==> src/rtl/timer_pkg.sv <==
// Shared constants for the 8-bit APB timer: TCR field positions, clock-select codes,
// register addresses and the counter operation encoding used by the counting engine.
package timer_pkg;

   localparam int TMR_WIDTH = 8;
   localparam int TMR_DIV_W = 4;

   localparam int TCR_LOAD   = 7;
   localparam int TCR_UPDN   = 5;
   localparam int TCR_EN     = 4;
   localparam int TCR_CKS_HI = 1;
   localparam int TCR_CKS_LO = 0;

   typedef enum logic [1:0] {
      CKS_DIV2  = 2'd0,
      CKS_DIV4  = 2'd1,
      CKS_DIV8  = 2'd2,
      CKS_DIV16 = 2'd3
   } cks_e;

   localparam logic [1:0] ADDR_TDR = 2'h0;
   localparam logic [1:0] ADDR_TCR = 2'h1;
   localparam logic [1:0] ADDR_TSR = 2'h2;

   typedef enum logic [1:0] {
      CNT_HOLD = 2'd0,
      CNT_LOAD = 2'd1,
      CNT_UP   = 2'd2,
      CNT_DOWN = 2'd3
   } cnt_op_e;

   typedef struct packed {
      logic ovf;
      logic udf;
   } wrap_t;

   // Number of pclk cycles between ticks for a given clock-select code.
   function automatic int cks_period(input logic [1:0] cks);
      return 2 << cks;
   endfunction

endpackage

==> src/rtl/timer_prescaler.sv <==
// Free-running pclk divider; tick is a registered one-cycle pulse on the rising edge of
// div_cnt[cks], i.e. once every 2^(cks+1) pclk. No backpressure; runs regardless of en/load.
module timer_prescaler
   import timer_pkg::*;
#(
   parameter int DIV_W = TMR_DIV_W
) (
   input  logic       pclk,
   input  logic       preset,
   input  logic [1:0] cks,
   output logic       tick
);

   logic [DIV_W-1:0] r_div_cnt;
   logic             r_sel_q;
   logic             r_tick;
   logic             w_sel;

   assign w_sel = r_div_cnt[cks];

   always_ff @(posedge pclk or posedge preset) begin
      if (preset) begin
         r_div_cnt <= '0;
         r_sel_q   <= 1'b0;
         r_tick    <= 1'b0;
      end else begin
         r_div_cnt <= r_div_cnt + DIV_W'(1);
         r_sel_q   <= w_sel;
         r_tick    <= w_sel & ~r_sel_q;
      end
   end

   assign tick = r_tick;

endmodule

==> src/rtl/timer_counter_core.sv <==
// Timer counting engine: load/up/down counter with registered wrap pulses, 1 pclk load latency.
// Optional sticky interrupt built when TMR_IRQ_EN is defined (set beats clear).
module timer_counter_core
   import timer_pkg::*;
#(
   parameter int WIDTH = TMR_WIDTH,
   parameter int DIV_W = TMR_DIV_W
) (
   input  logic             pclk,
   input  logic             preset,
   input  logic [WIDTH-1:0] tdr,
   input  logic             load,
   input  logic             up_dn,
   input  logic             en,
   input  logic [1:0]       cks,
   output logic [WIDTH-1:0] tcnt,
   output logic             ovf_pls,
   output logic             udf_pls
`ifdef TMR_IRQ_EN
   ,
   output logic             tmr_irq,
   input  logic             irq_clr
`endif
);

   logic             w_tick;
   cnt_op_e          w_op;
   logic [WIDTH-1:0] r_tcnt;
   logic [WIDTH-1:0] w_tcnt_nxt;
   wrap_t            r_wrap;
   wrap_t            w_wrap_nxt;
   logic             w_at_max;
   logic             w_at_zero;

   timer_prescaler #(
      .DIV_W (DIV_W)
   ) u_prescaler (
      .pclk   (pclk),
      .preset (preset),
      .cks    (cks),
      .tick   (w_tick)
   );

   // load dominates; the tick is only consumed when enabled and not loading
   always_comb begin
      w_op = CNT_HOLD;
      if (load) begin
         w_op = CNT_LOAD;
      end else if (en && w_tick) begin
         w_op = up_dn ? CNT_DOWN : CNT_UP;
      end
   end

   assign w_at_max  = &r_tcnt;
   assign w_at_zero = ~|r_tcnt;

   always_comb begin
      w_tcnt_nxt     = r_tcnt;
      w_wrap_nxt.ovf = 1'b0;
      w_wrap_nxt.udf = 1'b0;
      case (w_op)
         CNT_LOAD: w_tcnt_nxt = tdr;
         CNT_UP: begin
            w_tcnt_nxt     = r_tcnt + WIDTH'(1);
            w_wrap_nxt.ovf = w_at_max;
         end
         CNT_DOWN: begin
            w_tcnt_nxt     = r_tcnt - WIDTH'(1);
            w_wrap_nxt.udf = w_at_zero;
         end
         default: w_tcnt_nxt = r_tcnt;
      endcase
   end

   always_ff @(posedge pclk or posedge preset) begin
      if (preset) begin
         r_tcnt <= '0;
         r_wrap <= '0;
      end else begin
         r_tcnt <= w_tcnt_nxt;
         r_wrap <= w_wrap_nxt;
      end
   end

   assign tcnt    = r_tcnt;
   assign ovf_pls = r_wrap.ovf;
   assign udf_pls = r_wrap.udf;

`ifdef TMR_IRQ_EN
   logic r_irq;

   always_ff @(posedge pclk or posedge preset) begin
      if (preset) begin
         r_irq <= 1'b0;
      end else if (r_wrap.ovf || r_wrap.udf) begin
         r_irq <= 1'b1;
      end else if (irq_clr) begin
         r_irq <= 1'b0;
      end
   end

   assign tmr_irq = r_irq;
`endif

endmodule
==> config.mk <==
export PLATFORM = asap7
export DESIGN_NAME = timer_counter_core
export DESIGN_NICKNAME = d
export VERILOG_FILES = /design/src/rtl/timer_pkg.sv /design/src/rtl/timer_prescaler.sv /design/src/rtl/timer_counter_core.sv
export SDC_FILE = /design/constraint.sdc
export NUM_CORES = 1
export LEC_CHECK = 0
export BUFFER_PORTS_ARGS = -buffer_cell BUFx2_ASAP7_75t_R
export CORE_AREA = 1 1 6.6 6.8
export CORNER = BC
export DETAILED_ROUTE_END_ITERATION = 10
export DIE_AREA = 0 0 7.6 7.8
export GPL_TIMING_DRIVEN = 0
export HOLD_SLACK_MARGIN = 10.0
export PLACE_DENSITY = 0.74
export SYNTH_ARGS = -nofsm -noshare
export SYNTH_HDL_FRONTEND = slang
export SYNTH_SLANG_ARGS = --single-unit
==> constraint.sdc <==
# times in ps, capacitances in fF
create_clock -name pclk -period 200 [get_ports pclk]
set_input_delay 0 -clock pclk [delete_from_list [all_inputs] [get_ports pclk]]
set_output_delay 0 -clock pclk [all_outputs]
set_load 0.5 [all_outputs]
==> asap7_excerpts/config.mk <==
# From asap7/config.mk (excerpt)
# The design's config.mk overrides what is set with ?=.
export DONT_USE_CELLS          = *x1p*_ASAP7* *xp*_ASAP7*
export DONT_USE_CELLS          += SDF* ICG*
export IO_PLACER_H             ?= M4
export IO_PLACER_V             ?= M5
export PLACE_DENSITY ?= 0.60
export MIN_ROUTING_LAYER       ?= M2
export MIN_CLK_ROUTING_LAYER   ?= M4
export MAX_ROUTING_LAYER       ?= M7
==> asap7_excerpts/tech.lef <==
# From asap7/lef/asap7_tech_1x_201209.lef (excerpt)
LAYER M1
  TYPE ROUTING ;
  DIRECTION VERTICAL ;
  PITCH 0.036 ;
  WIDTH 0.018 ;
END M1
LAYER M2
  TYPE ROUTING ;
  DIRECTION HORIZONTAL ;
  WIDTH 0.018 ;
  PITCH 0.045 0.036 ;
END M2
LAYER M3
  TYPE ROUTING ;
  DIRECTION VERTICAL ;
  PITCH 0.036 ;
  WIDTH 0.018 ;
END M3
LAYER M4
  TYPE ROUTING ;
  DIRECTION HORIZONTAL ;
  PITCH 0.048 ;
  WIDTH 0.024 ;
END M4
LAYER M5
  TYPE ROUTING ;
  DIRECTION VERTICAL ;
  PITCH 0.048 ;
  WIDTH 0.024 ;
END M5
LAYER M6
  TYPE ROUTING ;
  DIRECTION HORIZONTAL ;
  PITCH 0.064 ;
  WIDTH 0.032 ;
END M6
LAYER M7
  TYPE ROUTING ;
  DIRECTION VERTICAL ;
  PITCH 0.064 ;
  WIDTH 0.032 ;
  TYPE ROUTING ;
  DIRECTION VERTICAL ;
END M7
# From asap7/lef/asap7sc7p5t_28_R_1x_220121a.lef (excerpt)
SITE asap7sc7p5t
  CLASS CORE ;
  SIZE 0.054 BY 0.270 ;
END asap7sc7p5t
==> asap7_excerpts/setRC.tcl <==
# From asap7/setRC.tcl (excerpt)
# kohm/um and fF/um, for estimates until the routed wires are extracted.
set_layer_rc -layer M2 -resistance 4.62311E-02 -capacitance 1.84542E-01
set_layer_rc -layer M3 -resistance 3.63251E-02 -capacitance 1.53955E-01
set_layer_rc -layer M4 -resistance 2.03083E-02 -capacitance 1.89434E-01
set_layer_rc -layer M5 -resistance 1.93005E-02 -capacitance 1.71593E-01
set_layer_rc -layer M6 -resistance 1.18619E-02 -capacitance 1.76146E-01
set_layer_rc -layer M7 -resistance 1.25311E-02 -capacitance 1.47030E-01
set_wire_rc -signal -resistance 3.23151E-02 -capacitance 1.73323E-01
set_wire_rc -clock -resistance 5.13971E-02 -capacitance 1.44549E-01
==> asap7_excerpts/cells.lib <==
/* An excerpt, not the whole library; the values are those that the flow read. It holds, for a
   selection of cell families, the type with the most total area after synthesis of the first run.
   Some cells of the worst setup path after synthesis of the first run are included. Delay tables
   are given for some arcs of that path, cut to the rows and columns near its slews and loads. Of an
   arc's conditions, only those that set its delay on the path are kept. Further tables are
   examples, with their first few index points only. Units and nominal conditions, the same in each
   file, are given once. Everything else is left out. */
/* asap7/lib/NLDM/asap7sc7p5t_AO_RVT_FF_nldm_211120.lib.gz */
library (asap7sc7p5t_AO_RVT_FF_nldm_211120) {
  delay_model : table_lookup;
  capacitive_load_unit (1,ff);
  leakage_power_unit : "1pW";
  time_unit : "1ps";
  voltage_unit : "1V";
  nom_temperature : 0;
  nom_voltage : 0.77;
  operating_conditions (PVT_0P77V_0C) {
    process : 1;
    temperature : 0;
    voltage : 0.77;
  }
  lu_table_template (delay_template_7x7_x1) {
    variable_1 : input_net_transition;
    variable_2 : total_output_net_capacitance;
  }
  cell (AO21x1_ASAP7_75t_R) {
    area : 0.08748;
    leakage_power () {
      value : 82.0151;
    }
    pin (Y) {
      direction : output;
      function : "(A1 * A2) + (B)";
      timing () {
        related_pin : "A2";
        timing_sense : positive_unate;
        timing_type : combinational;
        cell_rise (delay_template_7x7_x1) {
          index_1 ("5, 10, 20");
          index_2 ("0.72, 1.44");
          values ( \
            "12.3905, 14.6609", \
            "13.773, 16.0403", \
            "15.9433, 18.2661" \
          );
        }
      }
    }
    pin (A1) {
      direction : input;
      capacitance : 0.620008;
    }
    pin (A2) {
      direction : input;
      capacitance : 0.634173;
    }
    pin (B) {
      direction : input;
      capacitance : 0.634463;
    }
  }
}
/* asap7/lib/NLDM/asap7sc7p5t_INVBUF_RVT_FF_nldm_220122.lib.gz */
library (asap7sc7p5t_INVBUF_RVT_FF_nldm_211120) {
  lu_table_template (delay_template_7x7_x1) {
    variable_1 : input_net_transition;
    variable_2 : total_output_net_capacitance;
  }
  cell (INVx1_ASAP7_75t_R) {
    area : 0.04374;
    leakage_power () {
      value : 32.6162;
    }
    pin (Y) {
      direction : output;
      function : "!A";
    }
    pin (A) {
      direction : input;
      capacitance : 0.683716;
    }
  }
  cell (INVx3_ASAP7_75t_R) {
    area : 0.0729;
    pin (Y) {
      direction : output;
      function : "!A";
      timing () {
        related_pin : "A";
        timing_sense : negative_unate;
        timing_type : combinational;
        cell_rise (delay_template_7x7_x1) {
          index_1 ("20, 40");
          index_2 ("5.76, 11.52");
          values ( \
            "13.0249, 18.538", \
            "17.4437, 24.6843" \
          );
        }
      }
    }
    pin (A) {
      direction : input;
      capacitance : 1.95945;
    }
  }
}
/* asap7/lib/NLDM/asap7sc7p5t_SIMPLE_RVT_FF_nldm_211120.lib.gz */
library (asap7sc7p5t_SIMPLE_RVT_FF_nldm_250407) {
  lu_table_template (delay_template_7x7) {
    variable_1 : input_net_transition;
    variable_2 : total_output_net_capacitance;
  }
  cell (AND2x2_ASAP7_75t_R) {
    area : 0.08748;
    cell_leakage_power : 91.3895;
    leakage_power () {
      value : 91.3895;
    }
    pin (Y) {
      direction : output;
      function : "(A * B)";
    }
    pin (A) {
      direction : input;
      capacitance : 0.565527;
    }
    pin (B) {
      direction : input;
      capacitance : 0.577011;
    }
  }
  cell (FAx1_ASAP7_75t_R) {
    area : 0.20412;
    pin (CON) {
      direction : output;
      function : "(!A * !B) + (!A * !CI) + (!B * !CI)";
      timing () {
        related_pin : "CI";
        timing_sense : negative_unate;
        timing_type : combinational;
        when : "(A * !B)";
        cell_fall (delay_template_7x7) {
          index_1 ("10, 20");
          index_2 ("2.88, 5.76");
          values ( \
            "21.48, 33.2613", \
            "24.4997, 36.3204" \
          );
        }
      }
    }
    pin (SN) {
      direction : output;
      function : "(A * B * !CI) + (A * !B * CI) + (!A * B * CI) + (!A * !B * !CI)";
    }
    pin (A) {
      direction : input;
      capacitance : 2.04328;
    }
    pin (B) {
      direction : input;
      capacitance : 2.24198;
    }
    pin (CI) {
      direction : input;
      capacitance : 1.65129;
    }
  }
  cell (OR4x2_ASAP7_75t_R) {
    area : 0.11664;
    pin (Y) {
      direction : output;
      function : "(A) + (B) + (C) + (D)";
      timing () {
        related_pin : "D";
        timing_sense : positive_unate;
        timing_type : combinational;
        cell_fall (delay_template_7x7) {
          index_1 ("40, 80");
          index_2 ("1.44, 2.88");
          values ( \
            "36.5125, 39.7872", \
            "40.348, 43.728" \
          );
        }
      }
    }
    pin (A) {
      direction : input;
      capacitance : 0.656953;
    }
    pin (B) {
      direction : input;
      capacitance : 0.61397;
    }
    pin (C) {
      direction : input;
      capacitance : 0.611683;
    }
    pin (D) {
      direction : input;
      capacitance : 0.629715;
    }
  }
}
/* asap7/lib/NLDM/asap7sc7p5t_SEQ_RVT_FF_nldm_220123.lib */
library (asap7sc7p5t_SEQ_RVT_FF_nldm_220123) {
  lu_table_template (delay_template_7x7) {
    variable_1 : input_net_transition;
    variable_2 : total_output_net_capacitance;
  }
  power_lut_template (passive_power_template_7x1) {
    variable_1 : input_transition_time;
  }
  cell (DFFASRHQNx1_ASAP7_75t_R) {
    area : 0.37908;
    leakage_power () {
      value : 190.671;
    }
    pin (QN) {
      direction : output;
      function : "IQN";
      timing () {
        related_pin : "CLK";
        timing_sense : non_unate;
        timing_type : rising_edge;
        cell_fall (delay_template_7x7) {
          index_1 ("5, 10, 20");
          index_2 ("0.72, 1.44");
          values ( \
            "36.5224, 40.4407", \
            "38.0546, 41.9779", \
            "40.8568, 44.7739" \
          );
        }
      }
    }
    pin (CLK) {
      direction : input;
      capacitance : 0.503152;
      internal_power () {
        when : "(!D * !RESETN * !SETN * !QN)";
        rise_power (passive_power_template_7x1) {
          index_1 ("5, 10");
          values ( \
            "0.3345, 0.32966" \
          );
        }
      }
    }
    pin (D) {
      direction : input;
      capacitance : 0.623429;
    }
    pin (RESETN) {
      direction : input;
      capacitance : 0.802909;
    }
    pin (SETN) {
      direction : input;
      capacitance : 1.16446;
    }
    ff (IQN,IQNN) {
      clear : "!SETN";
      clocked_on : "CLK";
      next_state : "!D";
      preset : "!RESETN";
    }
  }
}
### After elaboration in Yosys (flattened, before gate mapping)

Cells that the tools add are included.

* add/sub/neg operators: 3
* order comparisons: 1
* equality and inequality tests: 3
* muxes and demuxes: 8
* bitwise gates (word level): 2
* reduce and logical (&&, ||, !) cells: 5

Operator list (count)
* one-hot mux 8 bit (3 select lines): 1
* adder 8 x 1 -> 8 bit, second input constant: 1
* AND reduction 8 bit: 1
* OR reduction 8 bit: 1
* subtractor 8 x 1 -> 8 bit, second input constant: 1
* adder 4 x 1 -> 4 bit, second input constant: 1
* equality test 2 bit, second input constant: 2
* two-way mux 1 bit: 4
* two-way mux 2 bit: 2
* less-than comparator 2 x 3 -> 1 bit, second input constant: 1
* nonzero test 3 bit: 1
* binary-select mux 1 bit (select 2 bit): 1
* equality test 2 x 1 -> 1 bit, second input constant: 1
* AND 1 bit: 1
* logical AND 1 bit: 1
* logical NOT 1 bit: 1
* NOT 1 bit: 1

* register bits: 16
* input bits: 15
* output and inout port bits: 10
* logic and storage cells: 28

### Logic depth before layout (Yosys ltp)

Gate-level depths: netlist of the first run.

* word-level depth: 5
* mapped depth: 9
* gate-level depth less buffers: 9

### Hierarchy

A second synthesis of the first run with hierarchy kept.

* cell total of the unflattened synthesis: 109
* area total of the unflattened synthesis: 15.061 um^2

Modules (own cells, without submodules)
* timer_counter_core: times used 1, cells each 86, area each 11.314 um^2, sequential area each 3.791 um^2
* timer_prescaler: times used 1, cells each 23, area each 3.747 um^2, sequential area each 2.274 um^2

### Worst setup path before layout of the first run

Ideal clock, no wire load.

* path type: register -> register
* start: register u_prescaler.r_tick (netlist: u_prescaler.tick)
* end: register r_tcnt[4] (netlist: tcnt[4])
* setup time: 14.8 ps
* arrival: 199.8 ps
* required time: 185.2 ps
* setup slack: -14.6 ps
* stages on the path, launching flop included: 8
* buffers on the path: 0
* period minus slack after synthesis: 214.6 ps
* cells stage by stage: DFFASRHQNx1 OR4x1 INVx3 FAx1 OR4x2 AO21x1 XNOR2x2 AO21x1

* longest elaborated chain between the ends: 5
* elaborated cells between the ends (all ways): 8
* those cells by class: eq/ne (3); mux (3); reduce/logical (2)

RTL lines
* start, declared: line timer_prescaler.sv:16 `logic r_tick;`
* start signal, assigned: line timer_prescaler.sv:29 `r_tick <= w_sel & ~r_sel_q;`
* logical AND 1 bit (*): line timer_counter_core.sv:49 `end else if (en && w_tick) begin`
* two-way mux 2 bit (*): line timer_counter_core.sv:49
* two-way mux 2 bit (*): line timer_counter_core.sv:47 `if (load) begin`
* equality test 2 bit or equality test 2 x 1 -> 1 bit (tied branches): line timer_counter_core.sv:61 `case (w_op)`
* one-hot mux 8 bit (3 select lines) or nonzero test 3 bit (tied branches)
* end signal, assigned: line timer_counter_core.sv:80 `r_tcnt <= w_tcnt_nxt;`
* end, declared: line timer_counter_core.sv:28 `logic [WIDTH-1:0] r_tcnt;`

Mark *: on every way between the ends. The rest lies on a longest branch, timed or not.
A chain may end at the register's enable or synchronous reset.

### Worst setup path after layout of the first run

* start: register u_prescaler.r_tick (netlist: u_prescaler.tick)
* end: register r_tcnt[2] (netlist: tcnt[2])

Same word-level chain as after synthesis.

### Cells and area after synthesis of the first run, for the excerpt's cell types

Cells by type
* DFFASRHQNx1: count 16, area 6.065 um^2
* AO21x1: count 11, area 0.962 um^2
* AND2x2: count 9, area 0.787 um^2
* INVx1: count 17, area 0.744 um^2
* OR4x2: count 2, area 0.233 um^2
* FAx1: count 1, area 0.204 um^2
* INVx3: count 1, area 0.073 um^2
* other types (20): count 50, area 5.438 um^2
* total: count 107, area 14.507 um^2

### Cell delays on the worst setup path before layout of the first run

Ideal clock, no wire load.

* path type: register -> register
* clock arrival at the launching flip-flop: 0.0 ps

Arc by arc
* DFFASRHQNx1: pins CLK -> QN, transitions rise -> fall, input slew 0.0 ps, fanout 2, output load 1.34 fF, arc delay 38.4 ps, output arrival 38.4 ps
* OR4x1: pins A -> Y, transitions fall -> fall, input slew 18.4 ps, fanout 3, output load 3.00 fF, arc delay 32.9 ps, output arrival 71.3 ps
* INVx3: pins A -> Y, transitions fall -> rise, input slew 21.3 ps, fanout 8, output load 7.07 fF, arc delay 14.6 ps, output arrival 85.9 ps
* FAx1: pins CI -> CON, transitions rise -> fall, input slew 18.8 ps, fanout 5, output load 4.36 fF, arc delay 30.2 ps, output arrival 116.1 ps
* OR4x2: pins D -> Y, transitions fall -> fall, input slew 50.6 ps, fanout 1, output load 0.63 fF, arc delay 35.7 ps, output arrival 151.7 ps
* AO21x1: pins A2 -> Y, transitions fall -> fall, input slew 10.1 ps, fanout 1, output load 0.92 fF, arc delay 15.5 ps, output arrival 167.3 ps
* XNOR2x2: pins B -> Y, transitions fall -> rise, input slew 8.5 ps, fanout 1, output load 0.63 fF, arc delay 20.0 ps, output arrival 187.3 ps
* AO21x1: pins A2 -> Y, transitions rise -> rise, input slew 6.6 ps, fanout 1, output load 0.62 fF, arc delay 12.5 ps, output arrival 199.8 ps

* arrival: 199.8 ps
* required time: 185.2 ps
* setup slack: -14.6 ps

==> results.cfg, run 1 <==
[sta]
finalHoldViolCount = 0
worstMarginPinSlew_ps = 101
whs_ps = 10.6
min_period_ps = 213
finalCritPeriodShare_pct = 106
slew_headroom_pct = 68.3
fin_tns_setup_ps = -32.3
setup_ws_ps = -12.9
grt_setup_unrepaired = yes
fmax_ghz = 4.70
finalMaxSlewViolations = 0
fin_skew_ps = 2.57
finalSetupViolCount = 3

[pwr]
leakagePower_nw = 11.3
vdd_drop_max_uv = 8070
p_per_area_nw_per_um2 = 12800
p_total_mw = 0.273

[layout]
drive_gt1_share_pct = 51.9
multi_input_area_sq_um = 7.26
fin_area_sq_um = 21.4
final_common_cell = BUFx2
final_nets = 204
mostFrequentLayoutCells = BUFx2, DFFASRHQNx1, TIEHIx1
syn2layout_area_growth_pct = 47.2
fin_cells = 229
seqCellArea_sq_um = 6.07
fillCellCount = 166
fin_util_pct = 67.7
antennaDiodeCount = 0

[setup_path]
worst_setup_path_end_kind = flop
critPathArrivalTime_ps = 233
start_kind = flop
crit_type = reg2reg
cp.required_ps = 220
max_stage_delay_ps = 45
cp_cell_sequence = OR4x1 -> INVx3 -> FAx1 -> BUFx3 -> XOR2x2 -> OR3x1 -> AND3x1 -> AO21x1
critPathMaxFanout = 4
cpMaxStageDelayCell = DFFASRHQNx1

[cts]
cts_buffers = 3
clockBufferDepth = 2
cts_tree = done
clock-root-buffer = BUFx2
clock_sinks = 16
clk_latency_ps = 33
cts.htree.levels = 1
path_clk_slew_ps = 20

[flow_run]
maxCapViolations = 0

[detailed_routing]
routedWlPerCell_microns = 1.31
drc_errors = 0
dr.pass1.iters = 3
wl_microns = 300
vias = 1246
drt_iter0_drc = 62
viasPerCell = 5.44
postRouteAntennaNets = 0

[floorplanning]
die-area_sq_um = 59.3
coreArea_sq_um = 31.5
initial_core_util_pct = 46.0
fp.dieW_microns = 7.60
io_pins = 25
die_h_microns = 7.80
rows = 21

[global_route]
grt_pass1_vias = 1261
grt_max_degree = 17
grt_pass1_wl_microns = 520
grt_overflow = 0
grt_util_all_layers_pct = 6.76

[run_status]
status = finished, violations left
violations = negative setup slack

[synth]
yosysWarningCount = 1
syn_avg_cell_area_sq_um = 0.136
synthAdderAreaFrac_pct = 1.41
synth-seq-cells = 16
syn-cell-area_sq_um = 14.5
synth_flop_cell = DFFASRHQNx1
synth_compound_area_share_pct = 12.5
postSynthCellCount = 107
synth_comb_area_leader = simple AND/OR/NAND/NOR gates
synth_xor_area_share_pct = 10.3
ys_seq_area_share_pct = 41.8
synth-simple-area-share_pct = 25.9
synth_async_sr_flop_share_pct = 100
yosysUniqueCellTypes = 27

[placed_design]
place_hpwl_microns = 212
post-place-ws_ps = -25.6
dp.cells = 188
place_area_sq_um = 18.2
port_buffers = 24
gp_congestion = 0.488

[hold_path]
hp-class = in2async
## flip-flops by register name (all words and copies together), names as in the netlist
signal and flops:
udf_pls 1, tcnt 8, u_prescaler.r_sel_q 1, u_prescaler.r_div_cnt 4, ovf_pls 1, u_prescaler.tick 1
## what timing repair did
| item | in CTS | in global routing |
|---|---|---|
| setup endpoints to repair | 4 | 5 |
| gates resized for setup | 0 | 1 |
| pin swaps | 5 | 4 |
| endpoints found under the hold margin | 27 | 0 |
| setup buffers | 6 | 1 |
| hold buffers | 31 | 0 |
## logic make-up after synthesis
family | after synthesis
AO/OA/AOI/OAI | 18
XOR/XNOR | 9
adder cells (fa/ha/maj) | 1
buffers and inverters | 23
flip-flops | 16
other | 1
AND/OR/NAND/NOR | 39
## final cells by class
type,count,area share (%)
tie cells,16,3.28
inverters,21,4.78
well taps,42,5.73
repair buffers,61,21.3
plain buffers,2,0.683
clock buffers,4,1.84
flip-flops and latches,16,28.4
multi-input cells,67,34.0
## cell usage after synthesis (all sizes together), types with 2 or more instances
cell type  number  area [sq um]
AO21           11         0.962
NAND2           5         0.437
OA211           2         0.233
OR3             4         0.350
OA21            2         0.204
XOR2            2         0.321
XNOR2           7          1.17
OR4             6         0.642
BUF             2         0.146
AND3            6         0.525
AND4            2         0.219
AND2            9         0.787
OAI21           2         0.233
INV            21         0.991
OR5             4         0.467
DFFASRHQN      16          6.07
## final timing paths
path,from,end,slack [ps],cells after the start
hold reg to reg,u_prescaler.r_div_cnt[0],u_prescaler.r_div_cnt[0],41,0
setup / recovery,u_prescaler.tick,tcnt[2],-13,8
min in group pclk,tdr[5],tcnt[5],12,5
setup reg to reg,u_prescaler.tick,tcnt[2],-13,8
max in group asynchronous,preset,u_prescaler.r_div_cnt[2],170,4
hold / removal,preset,u_prescaler.r_sel_q,11,4
## critical path: cells and delay by family (launching register included)
family	cells	cell delay (ps)
AO/OA/AOI/OAI	1	12
AND/OR/NAND/NOR	3	62
adder cells (fa/ha/maj)	1	24
flip-flops	1	45
buffers and inverters	2	32
XOR/XNOR	1	25
## routing by layer
layer | up-vias | wire, microns | track usage (%)
M3 | 78 | 158 | 15.3
M2 | 657 | 96 | 13.0
M1 | 495 | - | -
M6 | 0 | 0 | 0
M7 | - | 0 | 0
M4 | 16 | 34 | 2.62
M5 | 0 | 10 | 1.97
## where the power goes
group          internal (mW)  leakage [nW]  switching (mW)
Clock                 0.0427         0.283          0.0390
Sequential            0.0929          1.79         0.00740
Combinational         0.0494          9.26          0.0415
Total                  0.185          11.3          0.0879
No activity file was read; power rests on OpenSTA's default activity.
==> run 2, diff against run 1 <==
==> constraint.sdc (replaced) <==
# times in ps, capacitances in fF
create_clock -name pclk -period 195 [get_ports pclk]
set_input_delay 0 -clock pclk [delete_from_list [all_inputs] [get_ports pclk]]
set_output_delay 0 -clock pclk [all_outputs]
set_load 0.5 [all_outputs]
==> run 2 against run 1 <==
Net effect:
- the run still ends with negative setup slack unresolved
- via count shrank 2.7%
- sequential power hardly changed
- sequential share of layout area grew 0.12 points
- count of clock-buffer cells in the layout unchanged
- wire length down 5.0%
- power up 1.4%
- combinational power barely moved
==> results.cfg, run 2 (same netlist as run 1, synthesis figures left out) <==
[cts]
cts_tree = done
cts.htree.levels = 1
cts_buffers = 3
clock_sinks = 16
clockBufferDepth = 2
cts_resized = 0
path_clk_slew_ps = 20
clock-root-buffer = BUFx2
clk_latency_ps = 32

[detailed_routing]
vias = 1212
wl_microns = 285
routedWlPerCell_microns = 1.25
viasPerCell = 5.32
drt_iter0_drc = 46
dr.pass1.iters = 2
postRouteAntennaNets = 0
drc_errors = 0

[global_route]
grt_overflow = 0
grt_pass1_wl_microns = 506
grt_max_degree = 17
grt_util_all_layers_pct = 6.42
grt_pass1_vias = 1188

[sta]
worstMarginPinSlew_ps = 99.1
fin_skew_ps = 2.79
setup_ws_ps = -18.5
slew_headroom_pct = 69.0
finalMaxSlewViolations = 0
min_period_ps = 213
finalCritPeriodShare_pct = 109
finalHoldViolCount = 0
finalSetupViolCount = 3
grt_setup_unrepaired = yes
fmax_ghz = 4.68

[setup_path]
worst_setup_path_end_kind = flop
cp.buffers_inverters = 2
r2r-end = tcnt[2]
max_stage_delay_ps = 45
cp_cell_sequence = OR4x1 -> INVx3 -> FAx1 -> BUFx3 -> XOR2x2 -> OR3x1 -> AND3x1 -> AO21x1
crit_type = reg2reg
cp.required_ps = 215
r2r_slack_ps = -18
cpMaxStageDelayCell = DFFASRHQNx1
reg2regPathDepth = 8
cp_top_family = simple AND/OR/NAND/NOR gates
critPathMaxFanout = 4
crit_path_start = u_prescaler.tick
start_kind = flop
reg2reg_from = u_prescaler.tick
critPathArrivalTime_ps = 234

[placed_design]
gp_congestion = 0.488
post-place-ws_ps = -31.4
dp.cells = 188
place_hpwl_microns = 209
port_buffers = 24

[flow_run]
maxCapViolations = 0

[floorplanning]
fp.dieW_microns = 7.60
rows = 21
initial_core_util_pct = 46.0
die_h_microns = 7.80
io_pins = 25
coreArea_sq_um = 31.5
die-area_sq_um = 59.3

[layout]
antennaDiodeCount = 0
largest_reg_flops = 8
final_nets = 203
fin_util_pct = 67.5
syn2layout_area_growth_pct = 46.6
drive_gt1_share_pct = 51.6
fin_cells = 228
final_common_cell = BUFx2
mostFrequentLayoutCells = BUFx2, DFFASRHQNx1, TIEHIx1

[run_status]
violations = negative setup slack
status = finished, violations left

[pwr]
p_per_area_nw_per_um2 = 13000
p_total_mw = 0.277
leakagePower_nw = 11.3
vdd_drop_max_uv = 7320

[hold_path]
hp-class = in2async
[run 2: cell types whose count changed in the layout (fill, tap and decap cells not counted)]
cell,delta
BUFx3,-1
[run 2: area by class of cell]
cell class	instances	area, sq um
plain buffers	2	0.146
well taps	42	1.22
clock buffers	4	0.394
inverters	21	1.02
multi-input cells	67	7.26
repair buffers	60	4.46
fillers	187	10.3
flip-flops and latches	16	6.07
tie cells	16	0.700
[run 2: layer usage]
layer	share of wire [%]	wire length [microns]	track usage [%]
M2	35	99	13.4
M7	0	0	0
M3	51	145	14.3
M5	3.2	9	1.60
M4	11	31	1.93
M6	0	0	0
[run 2: worst max-delay path by stage]
stage                     endpoint  cells after the start
final                      tcnt[2]                      8
after global routing       tcnt[2]                      8
after CTS                  tcnt[4]                      7
after detailed placement   tcnt[4]                      7
after global placement     tcnt[4]                      7
after floorplan            tcnt[4]                      7
[run 2: metrics by stage]
| step | hold slack, ps | setup TNS (ps) | instance area (sq um) |
|---|---|---|---|
| final | 11.4 | -50.6 | 21.3 |
| after global routing | 12.1 | -61.7 | 21.3 |
| after CTS | 11.7 | -46.1 | 21.3 |
| after detailed placement | 14.2 | -74.7 | 18.2 |
| after global placement | 13.9 | -68.3 | 18.2 |
| after floorplan | 2.30 | -28.4 | 15.2 |
[run 2: report_power, final]
group	internal [mW]	switching, mW
logic	0.0494	0.0418
registers	0.0953	0.00755
clock network	0.0438	0.0389
total	0.189	0.0882
[run 2: tightest hold or removal path, cell delays in order]
cell and delay, ps:
BUFx2 10, BUFx2 12, BUFx2 12, INVx1 38
[run 2: what timing repair did]
| action | CTS | global route |
|---|---|---|
| setup endpoints to repair | 4 | 4 |
| pin swaps | 5 | 4 |
| cloned | 0 | 0 |
| hold endpoints to repair | 27 | 0 |
| setup buffers | 6 | 1 |
| hold buffers | 30 | 0 |
==> run 3, diff against run 2 <==
==> constraint.sdc (replaced) <==
# times in ps, capacitances in fF
create_clock -name pclk -period 195 [get_ports pclk]
set_input_delay 9.75 -clock pclk [delete_from_list [all_inputs] [get_ports pclk]]
set_output_delay 9.75 -clock pclk [all_outputs]
set_load 0.5 [all_outputs]
==> run 3 against run 2 <==
Net effect:
- the run still ends with negative setup slack unresolved
- combinational power is 3.9% lower
- maximum frequency is 0.15% lower
- clock power is 0.6% higher
- die area stayed put
- worst hold slack worse by 1.2 ps
- critical path depth stayed put
- critical path type unchanged
- highest routed layer unchanged
==> results.cfg, run 3 (same netlist as run 1, synthesis figures left out) <==
[cts]
clk_latency_ps = 32
cts_tree = done
path_clk_slew_ps = 21
cts_buffers = 3
cts.htree.levels = 1
clock_sinks = 16
clockBufferDepth = 2
clock-root-buffer = BUFx2

[floorplanning]
die-area_sq_um = 59.3
fp.dieW_microns = 7.60
die_h_microns = 7.80
io_pins = 25
coreArea_sq_um = 31.5
initial_core_util_pct = 46.0
rows = 21

[detailed_routing]
wl_m2_microns = 101
drc_errors = 0
routedWlPerCell_microns = 1.30
viasPerCell = 5.56
drt_iter0_drc = 36
postRouteAntennaNets = 0
wl_microns = 283
m4_length_microns = 26
vias = 1211
dr.pass1.iters = 4
wl_m3_microns = 143

[setup_path]
worst_setup_path_end_kind = flop
r2r-end = tcnt[2]
critPathMaxFanout = 4
start_kind = flop
critPathArrivalTime_ps = 234
reg2regPathDepth = 8
crit_type = reg2reg
reg2reg_from = u_prescaler.tick
cp.required_ps = 215
r2r_slack_ps = -19

[sta]
finalMaxSlewViolations = 0
finalCritPeriodShare_pct = 110
fin_skew_ps = 2.73
slew_headroom_pct = 69.8
grt_setup_unrepaired = yes
min_period_ps = 214
fin_tns_setup_ps = -51.2
finalHoldViolCount = 0
fmax_ghz = 4.68
finalSetupViolCount = 3
worstMarginPinSlew_ps = 96.6
setup_ws_ps = -18.8

[layout]
fin_util_pct = 65.1
syn2layout_area_growth_pct = 41.6
largest_reg_flops = 8
fillCellCount = 190
final_common_cell = BUFx2
fin_area_sq_um = 20.5
mostFrequentLayoutCells = BUFx2, DFFASRHQNx1, TIEHIx1
drive_gt1_share_pct = 48.9
final_nets = 193
antennaDiodeCount = 0

[global_route]
grt_pass1_vias = 1173
grt_overflow = 0
grt_max_degree = 17
grt_pass1_wl_microns = 493
grt_util_all_layers_pct = 6.30

[run_status]
violations = negative setup slack
status = finished, violations left

[pwr]
p_per_area_nw_per_um2 = 13300
vdd_drop_max_uv = 7290
leakagePower_nw = 10.8

[flow_run]
maxCapViolations = 0

[placed_design]
place_hpwl_microns = 209
gp_congestion = 0.488
port_buffers = 24
place_area_sq_um = 18.2

[hold_path]
hold_path_depth = 4
hp-class = in2reg
whs_endpoint = tcnt[0]
hold_path_startpoint = tdr[0]
-- run 3: cell types whose count changed in the layout (fill, tap and decap cells not counted), sizes merged --
cell | before | now
BUF | 66 | 56
-- run 3: repair_timing --
action                     4_1_cts  5_1_grt
hold buffers                    19        1
hold endpoints to repair        26        1
setup endpoints to repair        4        4
pin swaps                        5        4
setup buffers                    6        1
gates resized for setup          0        0
-- run 3: worst max-delay path by stage --
| stage | from | to | slack [ps] | cells after the start |
|---|---|---|---|---|
| finish | u_prescaler.tick | tcnt[2] | -19 | 8 |
| global route | u_prescaler.tick | tcnt[2] | -23 | 8 |
| CTS | u_prescaler.tick | tcnt[4] | -17 | 7 |
| detailed placement | u_prescaler.tick | tcnt[4] | -31 | 7 |
| global placement | u_prescaler.tick | tcnt[4] | -29 | 7 |
| floorplan | u_prescaler.tick | tcnt[4] | -19 | 7 |
-- run 3: stage by stage --
| stage | setup slack [ps] | power [mW] | cells | hold WS (ps) |
|---|---|---|---|---|
| floorplan | -18.5 | 0.158 | 122 | 12.0 |
| global placement | -29.4 | 0.177 | 188 | 23.7 |
| detailed placement | -31.4 | 0.178 | 188 | 24.0 |
| CTS | -17.3 | 0.273 | 217 | 10.1 |
| global route | -23.0 | 0.283 | 218 | 10.5 |
| finish | -18.8 | 0.274 | 218 | 10.2 |
-- run 3: area by class of cell --
type / instances / area (sq um) / share of cell area [%]
clock buffer: 4 / 0.394 / 1.92
timing repair buffer: 50 / 3.73 / 18.2
multi-input combinational: 67 / 7.26 / 35.3
sequential: 16 / 6.07 / 29.5
tie: 16 / 0.700 / 3.41
inverter: 21 / 1.02 / 4.97
buffer: 2 / 0.146 / 0.710
tap: 42 / 1.22 / 5.96
-- run 3: routing by layer --
metal / track usage [%] / vias to the layer above / share of wire (%)
M1: - / 474 / -
M2: 13.0 / 650 / 36
M3: 14.0 / 72 / 51
M4: 1.86 / 15 / 9.2
M5: 1.75 / 0 / 3.9
M6: 0 / 0 / 0
M7: 0 / - / 0
-- run 3: power breakdown --
group / switching (mW) / internal (mW)
clock network: 0.0394 / 0.0438
registers: 0.00752 / 0.0953
logic: 0.0411 / 0.0464
-- run 3: worst max-delay path: stages (launching register included) --
cell and delay, ps:
DFFASRHQNx1 45, OR4x1 33, INVx3 10, FAx1 25
BUFx3 22, XOR2x2 25, OR3x1 11, AND3x1 17
AO21x1 12
